===== src/rtl/pico_mips.sv =====
// rtl/pico_mips.sv - single-cycle MIPS-style core running a built-in 2-D affine transform
// Optional saturating ADD/ADDI arithmetic is selected with `define PICO_MIPS_SAT_EN.
module pico_mips #(
    parameter int N            = 8,
    parameter int MaxProgramSz = 32
) (
    input  logic                clk,
    input  logic                reset,
    input  logic signed [N-1:0] in_bus,
    input  logic                io_handshake,
    output logic signed [N-1:0] out_bus
);

    localparam int PcW = $clog2(MaxProgramSz);

    localparam logic [3:0] OP_NOP   = 4'd0;
    localparam logic [3:0] OP_ADD   = 4'd1;
    localparam logic [3:0] OP_ADDI  = 4'd2;
    localparam logic [3:0] OP_MUL   = 4'd3;
    localparam logic [3:0] OP_MULI  = 4'd4;
    localparam logic [3:0] OP_IN    = 4'd5;
    localparam logic [3:0] OP_OUT   = 4'd6;
    localparam logic [3:0] OP_WAIT1 = 4'd7;
    localparam logic [3:0] OP_WAIT0 = 4'd8;
    localparam logic [3:0] OP_JMP   = 4'd9;

    function automatic logic [23:0] enc(input logic [3:0] op, input logic [2:0] rd,
                                        input logic [2:0] rs, input logic [2:0] rt,
                                        input logic [7:0] imm);
        return {op, rd, rs, rt, 3'b000, imm};
    endfunction

    function automatic logic [23:0] rom(input logic [PcW-1:0] addr);
        case (int'(addr))
            0:       return enc(OP_WAIT1, 3'd0, 3'd0, 3'd0, 8'h00);
            1:       return enc(OP_IN,    3'd1, 3'd0, 3'd0, 8'h00);
            2:       return enc(OP_WAIT0, 3'd0, 3'd0, 3'd0, 8'h00);
            3:       return enc(OP_WAIT1, 3'd0, 3'd0, 3'd0, 8'h00);
            4:       return enc(OP_IN,    3'd2, 3'd0, 3'd0, 8'h00);
            5:       return enc(OP_WAIT0, 3'd0, 3'd0, 3'd0, 8'h00);
            6:       return enc(OP_MULI,  3'd3, 3'd1, 3'd0, 8'h60);
            7:       return enc(OP_MULI,  3'd4, 3'd2, 3'd0, 8'h40);
            8:       return enc(OP_ADD,   3'd3, 3'd3, 3'd4, 8'h00);
            9:       return enc(OP_ADDI,  3'd3, 3'd3, 3'd0, 8'h14);
            10:      return enc(OP_OUT,   3'd0, 3'd3, 3'd0, 8'h00);
            11:      return enc(OP_MULI,  3'd5, 3'd1, 3'd0, 8'hC0);
            12:      return enc(OP_MULI,  3'd6, 3'd2, 3'd0, 8'h60);
            13:      return enc(OP_ADD,   3'd5, 3'd5, 3'd6, 8'h00);
            14:      return enc(OP_ADDI,  3'd5, 3'd5, 3'd0, 8'hEC);
            15:      return enc(OP_WAIT1, 3'd0, 3'd0, 3'd0, 8'h00);
            16:      return enc(OP_OUT,   3'd0, 3'd5, 3'd0, 8'h00);
            17:      return enc(OP_WAIT0, 3'd0, 3'd0, 3'd0, 8'h00);
            18:      return enc(OP_JMP,   3'd0, 3'd0, 3'd0, 8'h00);
            default: return enc(OP_NOP,   3'd0, 3'd0, 3'd0, 8'h00);
        endcase
    endfunction

    logic        [PcW-1:0] pc;
    logic        [PcW-1:0] pc_inc;
    logic        [PcW-1:0] pc_next;
    logic signed [N-1:0]   regs [8];

    logic        [23:0]    instr;
    logic        [3:0]     op;
    logic        [2:0]     rd;
    logic        [2:0]     rs;
    logic        [2:0]     rt;
    logic signed [N-1:0]   imm_n;
    logic signed [N-1:0]   rs_val;
    logic signed [N-1:0]   rt_val;
    logic signed [N-1:0]   mul_b;
    logic signed [N-1:0]   add_b;
    logic signed [2*N-1:0] prod;
    logic signed [N-1:0]   frac;
    logic signed [N:0]     sum_w;
    logic signed [N-1:0]   sum_n;
    logic                  reg_we;
    logic                  out_we;
    logic signed [N-1:0]   wdata;
    logic                  unused_bits;

    always_comb begin
        instr  = rom(pc);
        op     = instr[23:20];
        rd     = instr[19:17];
        rs     = instr[16:14];
        rt     = instr[13:11];
        imm_n  = N'(signed'(instr[7:0]));
        rs_val = (rs == 3'd0) ? '0 : regs[rs];
        rt_val = (rt == 3'd0) ? '0 : regs[rt];
    end

    // Q0.(N-1) multiply: dropping the low N-1 bits of the product truncates toward -inf.
    always_comb begin
        mul_b = (op == OP_MULI) ? imm_n : rt_val;
        prod  = (2*N)'(rs_val) * (2*N)'(mul_b);
        frac  = prod[2*N-2:N-1];
    end

    always_comb begin
        add_b = (op == OP_ADDI) ? imm_n : rt_val;
        sum_w = (N+1)'(rs_val) + (N+1)'(add_b);
`ifdef PICO_MIPS_SAT_EN
        // Overflow when the extra sign bit disagrees with the N-bit sign.
        if (sum_w[N] != sum_w[N-1])
            sum_n = sum_w[N] ? {1'b1, {(N-1){1'b0}}} : {1'b0, {(N-1){1'b1}}};
        else
            sum_n = sum_w[N-1:0];
`else
        sum_n = sum_w[N-1:0];
`endif
    end

    assign unused_bits = ^{instr[10:8], prod[2*N-1], prod[N-2:0], sum_w[N]};

    always_comb begin
        pc_inc  = (pc == PcW'(MaxProgramSz - 1)) ? '0 : pc + PcW'(1);
        pc_next = pc_inc;
        reg_we  = 1'b0;
        out_we  = 1'b0;
        wdata   = '0;
        case (op)
            OP_ADD, OP_ADDI: begin
                reg_we = 1'b1;
                wdata  = sum_n;
            end
            OP_MUL, OP_MULI: begin
                reg_we = 1'b1;
                wdata  = frac;
            end
            OP_IN: begin
                reg_we = 1'b1;
                wdata  = in_bus;
            end
            OP_OUT:   out_we = 1'b1;
            OP_WAIT1: if (!io_handshake) pc_next = pc;
            OP_WAIT0: if (io_handshake) pc_next = pc;
            OP_JMP:   pc_next = PcW'(instr[7:0]);
            default:  ;
        endcase
    end

    always_ff @(posedge clk) begin
        if (reset) begin
            pc      <= '0;
            out_bus <= '0;
            for (int i = 0; i < 8; i++) regs[i] <= '0;
        end else begin
            pc <= pc_next;
            if (reg_we && rd != 3'd0) regs[rd] <= wdata;
            if (out_we) out_bus <= rs_val;
        end
    end

endmodule


===== config.mk =====
export PLATFORM = asap7
export DESIGN_NAME = pico_mips
export DESIGN_NICKNAME = d
export VERILOG_FILES = /design/src/rtl/pico_mips.sv
export SDC_FILE = /design/constraint.sdc
export NUM_CORES = 1
export LEC_CHECK = 0
export BUFFER_PORTS_ARGS = -buffer_cell BUFx4_ASAP7_75t_R
export CAP_MARGIN = 20
export CORE_ASPECT_RATIO = 1.25
export CORE_UTILIZATION = 42
export CORNER = WC
export CTS_BUF_LIST = BUFx16f_ASAP7_75t_R
export DETAILED_ROUTE_END_ITERATION = 12
export GPL_TIMING_DRIVEN = 0
export SLEW_MARGIN = 20
export SYNTH_ARGS = -nofsm -noshare
export SYNTH_HDL_FRONTEND = slang
export SYNTH_SLANG_ARGS = --single-unit

===== constraint.sdc =====
# times in ps, capacitances in fF
create_clock -name clk -period 1485 [get_ports clk]
set_input_delay 297 -clock clk [delete_from_list [all_inputs] [get_ports clk]]
set_output_delay 297 -clock clk [all_outputs]
set_load 1 [all_outputs]

==> impl_metrics.py, run 1 <==
metrics = {
    "outcome": {
        "status": "finished clean",
    },
    "cts": {
        "numCtsBuffers": 9,
        "clock_path_buffers": 2,
        "clk_pin_slew_worst_paths_ps": 16,
        "ctsHtreeMaxLevel": 3,
        "clock-sinks": 87,
        "cts-root-buf": "BUFx16f",
        "clk_latency_ps": 68,
        "cts_tree": "built",
    },
    "routing": {
        "wl_m3_mm": 1.37,
        "drtIter0Drc": 211,
        "wl_per_cell_microns": 2.21,
        "antenna_left": 0,
        "viasPerCell": 7.16,
        "drt_pass1_iterations": 4,
        "wl_m4_microns": 123,
        "drc": 0,
        "vias": 7869,
        "wl_mm": 2.43,
        "m2Wirelength_microns": 903,
    },
    "synth": {
        "ys.warnings.count": 1,
        "synth_area_per_cell_sq_um": 0.117,
        "synth_cell_types": 45,
        "postSynthRegisterBits": 87,
        "seq_area_frac_synth_pct": 23.2,
        "synthCells": 931,
        "synthesis.area_sq_um": 109,
        "synthArstFlopShare_pct": 0,
        "synth_flop_cell": "DFFHQNx1",
        "synth_nets": 988,
    },
    "worst_setup_path": {
        "cp.arrival_ps": 1448,
        "crit_slowest_cell": "DFFHQNx1",
        "r2r_slack_ps": 96,
        "crit_path_max_incr_delay_ps": 114,
        "end_kind": "register",
        "cp-endpoint": "regs[5][5]",
        "worst_path_most_repeated_cell": "INVx1",
        "cp_data_required_time_ps": 1544,
        "crit_type": "reg2reg",
        "worstReg2RegEnd": "regs[5][5]",
        "startpoint": "instr[15]",
        "critPathMaxFanout": 10,
        "critPathLaunchType": "register",
        "rr_worst_depth": 27,
        "r2r_start": "instr[15]",
    },
    "placed_design": {
        "pre_cts_ws_ps": 51.4,
        "dp_hpwl_mm": 1.96,
        "place_area_sq_um": 115,
        "gp_congestion": 0.572,
        "io_buffer_count": 18,
    },
    "sta": {
        "timing.fmax_mhz": 720,
        "finalCritPeriodShare_pct": 93.5,
        "skew_ps": 5.31,
        "slew_headroom_pct": 39.1,
        "tightest_slew_ps": 195,
        "min_period_ps": 1389,
        "drv_slew": 0,
        "hold_viol": 0,
        "rsz0062_at_grt": "false",
        "setup_total_negative_slack_ps": 0,
        "setup_viol": 0,
        "timing.final.ws_setup_ps": 96.1,
    },
    "final_layout": {
        "finalNetCount": 1019,
        "final_cell_area_sq_um": 119,
        "nFillCells": 1406,
        "drive_above_1_share_pct": 37.6,
        "multi_input_area_sq_um": 72.4,
        "n_antenna_cell": 0,
        "area_growth_syn_to_layout_pct": 8.86,
        "final_common_cell": "INVx1",
        "final_util_pct": 46.5,
        "regArea_sq_um": 25.4,
        "final_cell_mix": "INVx1 (138), DFFHQNx1 (87), AND2x2 (74)",
    },
    "floorplanning": {
        "die_h_microns": 20.0,
        "core_sq_um": 256,
        "rows": 66,
        "ios": 19,
        "start_util_pct": 42.7,
        "die_w_microns": 16.4,
        "dieArea_sq_um": 329,
    },
    "pwr": {
        "p_per_area_mw_per_mm2": 1940,
        "vdd_drop_max_uv": 776,
        "leakage_nw": 1770,
    },
    "flow_run": {
        "cap_violations": 0,
    },
    "worst_hold_path": {
        "hold_path.startpoint": "regs[5][2]",
        "hold_path_class": "reg2reg",
    },
    "global_route": {
        "gr-total-overflow": 0,
        "grt_pass1_vias": 7227,
        "grt_max_degree": 15,
        "grt_usage_pct": 9.27,
        "grt_pass1_wl_mm": 3.82,
    },
}
## per-layer routing
metal / vias up / share of wire (%) / global-route usage, %
M1: 3045 / - / -
M2: 4489 / 37 / 20.5
M3: 302 / 56 / 20.9
M4: 33 / 5.1 / 0.909
M5: 0 / 1.7 / 2.07
M6: 0 / 0 / 0
M7: - / 0 / 0
## worst min-delay path by stage
stage                 endpoint  slack, ps  cells after the start
detailed placement  regs[1][2]         92                      2
global placement    regs[5][2]         92                      2
CTS                 regs[1][2]         93                      2
global route        regs[7][0]         95                      2
floorplan           regs[1][0]         90                      2
finish              regs[5][2]         92                      2
## Yosys cell counts (35+ instances only)
cell type | instances | area, sq um
DFFHQNx1 | 87 | 25.4
OR3x1 | 48 | 4.20
INVx1 | 138 | 6.04
AO21x1 | 54 | 4.72
FAx1 | 46 | 9.39
OAI21x1 | 35 | 4.08
NAND2x1 | 41 | 3.59
BUFx2 | 51 | 3.72
AND2x2 | 74 | 6.47
NOR2x1 | 40 | 3.50
AND3x1 | 58 | 5.07
OA21x2 | 46 | 4.69
## sequential cells by signal, indices dropped and copies added (netlist names)
register	count
regs	56
instr	12
out_bus	8
imm_n	6
pc	5
## cell families after synthesis
logic type               after synthesis  synth area share [%]
adder cells (fa/ha/maj)               58                  10.0
AND/OR/NAND/NOR                      300                  24.6
flip-flops                            87                  23.2
XOR/XNOR                              45                  6.64
AO/OA/AOI/OAI                        233                  24.9
buffers and inverters                208                  10.5
## critical path: cells and delay by family (launching register included)
| kind | cells | cell delay, ps |
|---|---|---|
| AO/OA/AOI/OAI | 8 | 381 |
| XOR/XNOR | 2 | 88 |
| flip-flops | 1 | 114 |
| adder cells (fa/ha/maj) | 4 | 282 |
| buffers and inverters | 9 | 379 |
| AND/OR/NAND/NOR | 4 | 125 |
## what timing repair did
| item | 4_1_cts | 5_1_grt |
|---|---|---|
| hold buffers | 0 | 0 |
| setup buffers | 0 | 2 |
| gates resized for setup | 0 | 0 |
| endpoints found under the setup margin | 0 | 14 |
## power by group
group	internal [W]	switching [W]	leakage, nW
logic	0.0000449	0.0000534	1460
clock network	0.0000403	0.0000224	81.7
registers	0.0000655	0.00000281	223
## cell type report
class	count	share of cell area, %
sequential	87	21.3
tap	132	3.24
clock buffer	11	2.97
clock inverter	5	0.257
inverter	146	5.49
multi-input combinational	636	60.9
timing repair buffer	20	1.68
buffer	62	4.18
## per-stage QoR
step | power [W] | cells | hold slack (ps)
CTS | 0.000232 | 1097 | 92.7
detailed placement | 0.000169 | 1081 | 91.9
global route | 0.000239 | 1099 | 95.4
floorplan | 0.000153 | 931 | 89.8
global placement | 0.000169 | 1081 | 91.6
finish | 0.000231 | 1099 | 91.9
Note: power is estimated with default switching activity, not from simulation.
==> run 2: changes to the inputs <==
Settings changed: PLACE_DENSITY set to 0.66.
==> impl_metrics.py, run 2 (same netlist as run 1, synthesis figures left out) <==
metrics = {
    "global_route": {
        "grt_max_degree": 16,
        "globalRoutem2Util_pct": 19.4,
        "grt_use_m3_pct": 20.1,
        "grt_usage_pct": 8.81,
        "grt_pass1_wl_mm": 3.68,
        "top_usage_layer": "M3",
        "grt_pass1_vias": 7138,
        "gr-total-overflow": 0,
        "grtUsagem4_pct": 0.933,
    },
    "cts": {
        "hold_buffers": 0,
        "clock_path_buffers": 2,
        "clock-sinks": 87,
        "cts_setup_buffers": 0,
        "clk_pin_slew_worst_paths_ps": 16,
        "ctsHtreeMaxLevel": 3,
        "cts-root-buf": "BUFx16f",
        "cts_resized": 0,
        "numCtsBuffers": 9,
        "cts_tree": "built",
        "clk_latency_ps": 68,
    },
    "outcome": {
        "status": "finished clean",
    },
    "final_layout": {
        "area_growth_syn_to_layout_pct": 8.61,
        "multi_input_area_sq_um": 72.4,
        "final_common_cell": "INVx1",
        "regMostFlops": "regs",
        "largest_reg_flops": 56,
        "regArea_sq_um": 25.4,
        "final_cell_area_sq_um": 119,
        "drive_above_1_share_pct": 37.5,
        "final_cell_mix": "INVx1 (138), DFFHQNx1 (87), AND2x2 (74)",
        "finalNetCount": 1017,
        "n_antenna_cell": 0,
        "nFillCells": 1382,
    },
    "sta": {
        "rsz0062_at_grt": "false",
        "tightest_slew_ps": 194,
        "slew_headroom_pct": 39.4,
        "setup_total_negative_slack_ps": 0,
        "drv_slew": 0,
        "finalCritPeriodShare_pct": 95.9,
        "setup_viol": 0,
        "min_period_ps": 1424,
        "hold_ws_ps": 93.6,
        "hold_viol": 0,
        "timing.fmax_mhz": 702,
        "skew_ps": 6.30,
    },
    "routing": {
        "m2Wirelength_microns": 869,
        "wl_m3_mm": 1.32,
        "wl_per_cell_microns": 2.13,
        "viasPerCell": 7.10,
        "wl_mm": 2.34,
        "drtIter0Drc": 233,
        "drt_pass1_iterations": 7,
        "antenna_left": 0,
        "drc": 0,
        "wl_m4_microns": 115,
        "vias": 7791,
    },
    "worst_hold_path": {
        "hold_path.startpoint": "regs[5][2]",
        "hold_path_class": "reg2reg",
        "whs_path_depth": 2,
    },
    "floorplanning": {
        "die_w_microns": 16.4,
        "die_h_microns": 20.0,
        "rows": 66,
        "ios": 19,
        "core_sq_um": 256,
        "start_util_pct": 42.7,
        "dieArea_sq_um": 329,
    },
    "flow_run": {
        "cap_violations": 0,
    },
    "pwr": {
        "leakage_nw": 1760,
        "p_per_area_mw_per_mm2": 1930,
        "vdd_drop_max_uv": 754,
    },
    "worst_setup_path": {
        "startpoint": "instr[15]",
        "cp_data_required_time_ps": 1544,
        "critPathLaunchType": "register",
        "crit_path_max_incr_delay_ps": 138,
        "critPathMaxFanout": 10,
        "crit_slowest_cell": "FAx1",
        "r2r_start": "instr[15]",
        "rr_worst_depth": 26,
        "cp.arrival_ps": 1483,
        "end_kind": "register",
        "crit_type": "reg2reg",
    },
    "placed_design": {
        "place_area_sq_um": 115,
        "io_buffer_count": 18,
        "gp_congestion": 0.570,
        "dp_hpwl_mm": 1.88,
    },
}
==> run 2: cell types whose count changed in the layout (fill, tap and decap cells not counted) <==
cell	change
BUFx16f	-1
INVx6	+1
BUFx3	-1
INVx5	+2
INVx2	-2
BUFx2	-1
==> run 2: per-layer routing <==
layer / vias to the layer above / share of wire, %
M1: 3040 / -
M2: 4439 / 37
M3: 289 / 56
M4: 23 / 4.9
M5: 0 / 1.5
M6: 0 / 0
M7: - / 0
==> run 2: per-stage QoR <==
| stage | utilization (%) | cells | total power [W] | setup slack (ps) |
|---|---|---|---|---|
| 2_1_floorplan | - | 931 | 0.000153 | 204 |
| 3_3_place_gp | 44.9 | 1081 | 0.000168 | 62.9 |
| 3_5_place_dp | 44.9 | 1081 | 0.000169 | 64.1 |
| 4_1_cts | 46.4 | 1097 | 0.000229 | 60.1 |
| 5_1_grt | 46.4 | 1097 | 0.000235 | 0.325 |
| 6_report | 46.4 | 1097 | 0.000229 | 60.6 |
==> run 2: path summary, 6_finish.rpt <==
path,endpoint,slack [ps]
min reg2reg,regs[5][2],94
max reg2reg,regs[1][5],61
min,regs[5][2],94
max,regs[1][5],61
==> run 2: report_power, final <==
group | internal [W] | total (W) | switching, W
registers | 0.0000654 | 0.0000684 | 0.00000280
logic | 0.0000443 | 0.0000989 | 0.0000532
clock network | 0.0000376 | 0.0000615 | 0.0000238
total | 0.000147 | 0.000229 | 0.0000798
==> run 2: worst max-delay path: cells and delay by family (launching register included) <==
family | cells | cell delay, ps
adder cells (fa/ha/maj) | 4 | 331
AND/OR/NAND/NOR | 4 | 124
buffers and inverters | 8 | 332
flip-flops | 1 | 112
XOR/XNOR | 2 | 118
AO/OA/AOI/OAI | 8 | 384
==> run 2: cell type report <==
type | count | share of cell area, %
repair buffers | 18 | 1.55
plain buffers | 62 | 4.19
inverters | 146 | 5.50
clock inverters | 6 | 0.430
flip-flops and latches | 87 | 21.4
well taps | 132 | 3.24
clock buffers | 10 | 2.70
multi-input cells | 636 | 61.0
==> run 3: changes to the inputs <==
Settings changed: CELL_PAD_IN_SITES_DETAIL_PLACEMENT set to 1, CELL_PAD_IN_SITES_GLOBAL_PLACEMENT set to 1, PLACE_DENSITY 0.66 to 0.77.
==> impl_metrics.py, run 3 (same netlist as run 1, synthesis figures left out) <==
metrics = {
    "outcome": {
        "status": "finished clean",
    },
    "final_layout": {
        "final_common_cell": "INVx1",
        "final_cell_mix": "INVx1 (138), DFFHQNx1 (87), AND2x2 (74)",
        "regMostFlops": "regs",
        "final_util_pct": 46.5,
        "drive_above_1_share_pct": 37.6,
        "nFillCells": 1722,
        "n_antenna_cell": 0,
        "finalNonFillerCells": 1098,
        "finalNetCount": 1018,
        "largest_reg_flops": 56,
        "area_growth_syn_to_layout_pct": 8.87,
    },
    "floorplanning": {
        "start_util_pct": 42.7,
        "ios": 19,
        "core_sq_um": 256,
        "dieArea_sq_um": 329,
        "die_w_microns": 16.4,
        "rows": 66,
        "die_h_microns": 20.0,
    },
    "cts": {
        "ctsHtreeMaxLevel": 3,
        "clock_path_buffers": 2,
        "cts_setup_buffers": 0,
        "clk_pin_slew_worst_paths_ps": 18,
        "cts_resized": 0,
        "cts_tree": "built",
        "cts-root-buf": "BUFx16f",
        "clk_latency_ps": 68,
        "clock-sinks": 87,
        "hold_buffers": 0,
        "numCtsBuffers": 9,
    },
    "pwr": {
        "leakage_nw": 1760,
        "vdd_drop_max_uv": 705,
        "p_per_area_mw_per_mm2": 1930,
        "power.total_w": 0.000230,
        "p_int_w": 0.000148,
        "pwr-share-comb_pct": 43.5,
        "pwr-share-seq_pct": 29.8,
        "p_sw_w": 0.0000801,
        "p_clk_share_pct": 26.7,
        "p_sw_share_pct": 34.9,
    },
    "global_route": {
        "grt_max_degree": 16,
        "gr-total-overflow": 0,
        "grt_pass1_vias": 7598,
        "grtUsagem4_pct": 0.860,
        "globalRoutem2Util_pct": 20.2,
        "grt_use_m3_pct": 21.9,
        "grt_pass1_wl_mm": 3.92,
        "top_usage_layer": "M3",
        "grt_usage_pct": 9.38,
    },
    "worst_setup_path": {
        "worst_path_most_repeated_cell": "INVx1",
        "crit_type": "reg2reg",
        "critPathMaxFanout": 10,
        "critPathLaunchType": "register",
        "end_kind": "register",
        "crit_slowest_cell": "DFFHQNx1",
        "cp_data_required_time_ps": 1544,
        "crit_buf_inv": 9,
        "crit_family": "compound AO/OA/AOI/OAI gates",
        "cp.arrival_ps": 1451,
        "crit_path_max_incr_delay_ps": 113,
    },
    "placed_design": {
        "dp_hpwl_mm": 2.01,
        "io_buffer_count": 18,
        "dp_cells": 1081,
        "gp_congestion": 0.574,
    },
    "sta": {
        "timing.fmax_mhz": 719,
        "setup_total_negative_slack_ps": 0,
        "rsz0062_at_grt": "false",
        "drv_slew": 0,
        "setup_viol": 0,
        "finalCritPeriodShare_pct": 93.7,
        "skew_ps": 6.30,
        "hold_viol": 0,
        "slew_headroom_pct": 38.5,
        "min_period_ps": 1391,
        "tightest_slew_ps": 197,
    },
    "routing": {
        "wl_m3_mm": 1.41,
        "wl_mm": 2.48,
        "wl_per_cell_microns": 2.26,
        "drt_pass1_iterations": 4,
        "viasPerCell": 7.17,
        "drc": 0,
        "vias": 7873,
        "drtIter0Drc": 261,
        "wl_m4_microns": 106,
        "m2Wirelength_microns": 932,
        "antenna_left": 0,
    },
    "worst_hold_path": {
        "hold_path_class": "reg2reg",
    },
    "flow_run": {
        "cap_violations": 0,
    },
}
run 3: cell type report:
class	count	area (sq um)	share of cell area (%)
multi-input cells	636	72.4	60.9
flip-flops and latches	87	25.4	21.3
inverters	146	6.53	5.49
plain buffers	62	4.97	4.18
well taps	132	3.85	3.24
clock buffers	10	3.21	2.70
repair buffers	19	1.92	1.62
clock inverters	6	0.714	0.600
run 3: power by group through the flow:
stage | clock network [W] | registers (W) | logic, W
global placement | 0 | 0.0000701 | 0.0000984
CTS | 0.0000619 | 0.0000686 | 0.0000993
global route | 0.0000635 | 0.0000688 | 0.000104
finish | 0.0000613 | 0.0000685 | 0.0000998
floorplan | 0 | 0.0000697 | 0.0000834
detailed placement | 0 | 0.0000701 | 0.0000990
run 3: through the flow:
stage | hold slack [ps] | instance area (sq um) | worst slack [ps]
final | 93.1 | 119 | 93.6
after detailed placement | 92.7 | 115 | 58.1
after CTS | 93.7 | 119 | 51.5
after global routing | 96.6 | 119 | 28.9
after global placement | 92.2 | 115 | 61.8
after floorplan | 89.8 | 109 | 204
run 3: worst paths after layout:
path,startpoint,endpoint,slack (ps),depth (start not counted)
setup / recovery,instr[15],regs[5][5],94,27
hold / removal,regs[5][0],regs[5][0],93,2
setup reg to reg,instr[15],regs[5][5],94,27
hold reg to reg,regs[5][0],regs[5][0],93,2
run 3: routing by layer:
layer	vias to the layer above	share of wire [%]
M7	-	0
M6	0	0
M5	0	1.4
M4	27	4.3
M3	229	57
M2	4576	38
M1	3041	-
run 3: worst register-to-register path: cells and delay by family (launching register included):
kind / cells / stage delay (ps)
AO/OA/AOI/OAI: 8 / 385
XOR/XNOR: 2 / 94
adder cells (fa/ha/maj): 4 / 280
buffers and inverters: 9 / 385
flip-flops: 1 / 113
AND/OR/NAND/NOR: 4 / 125
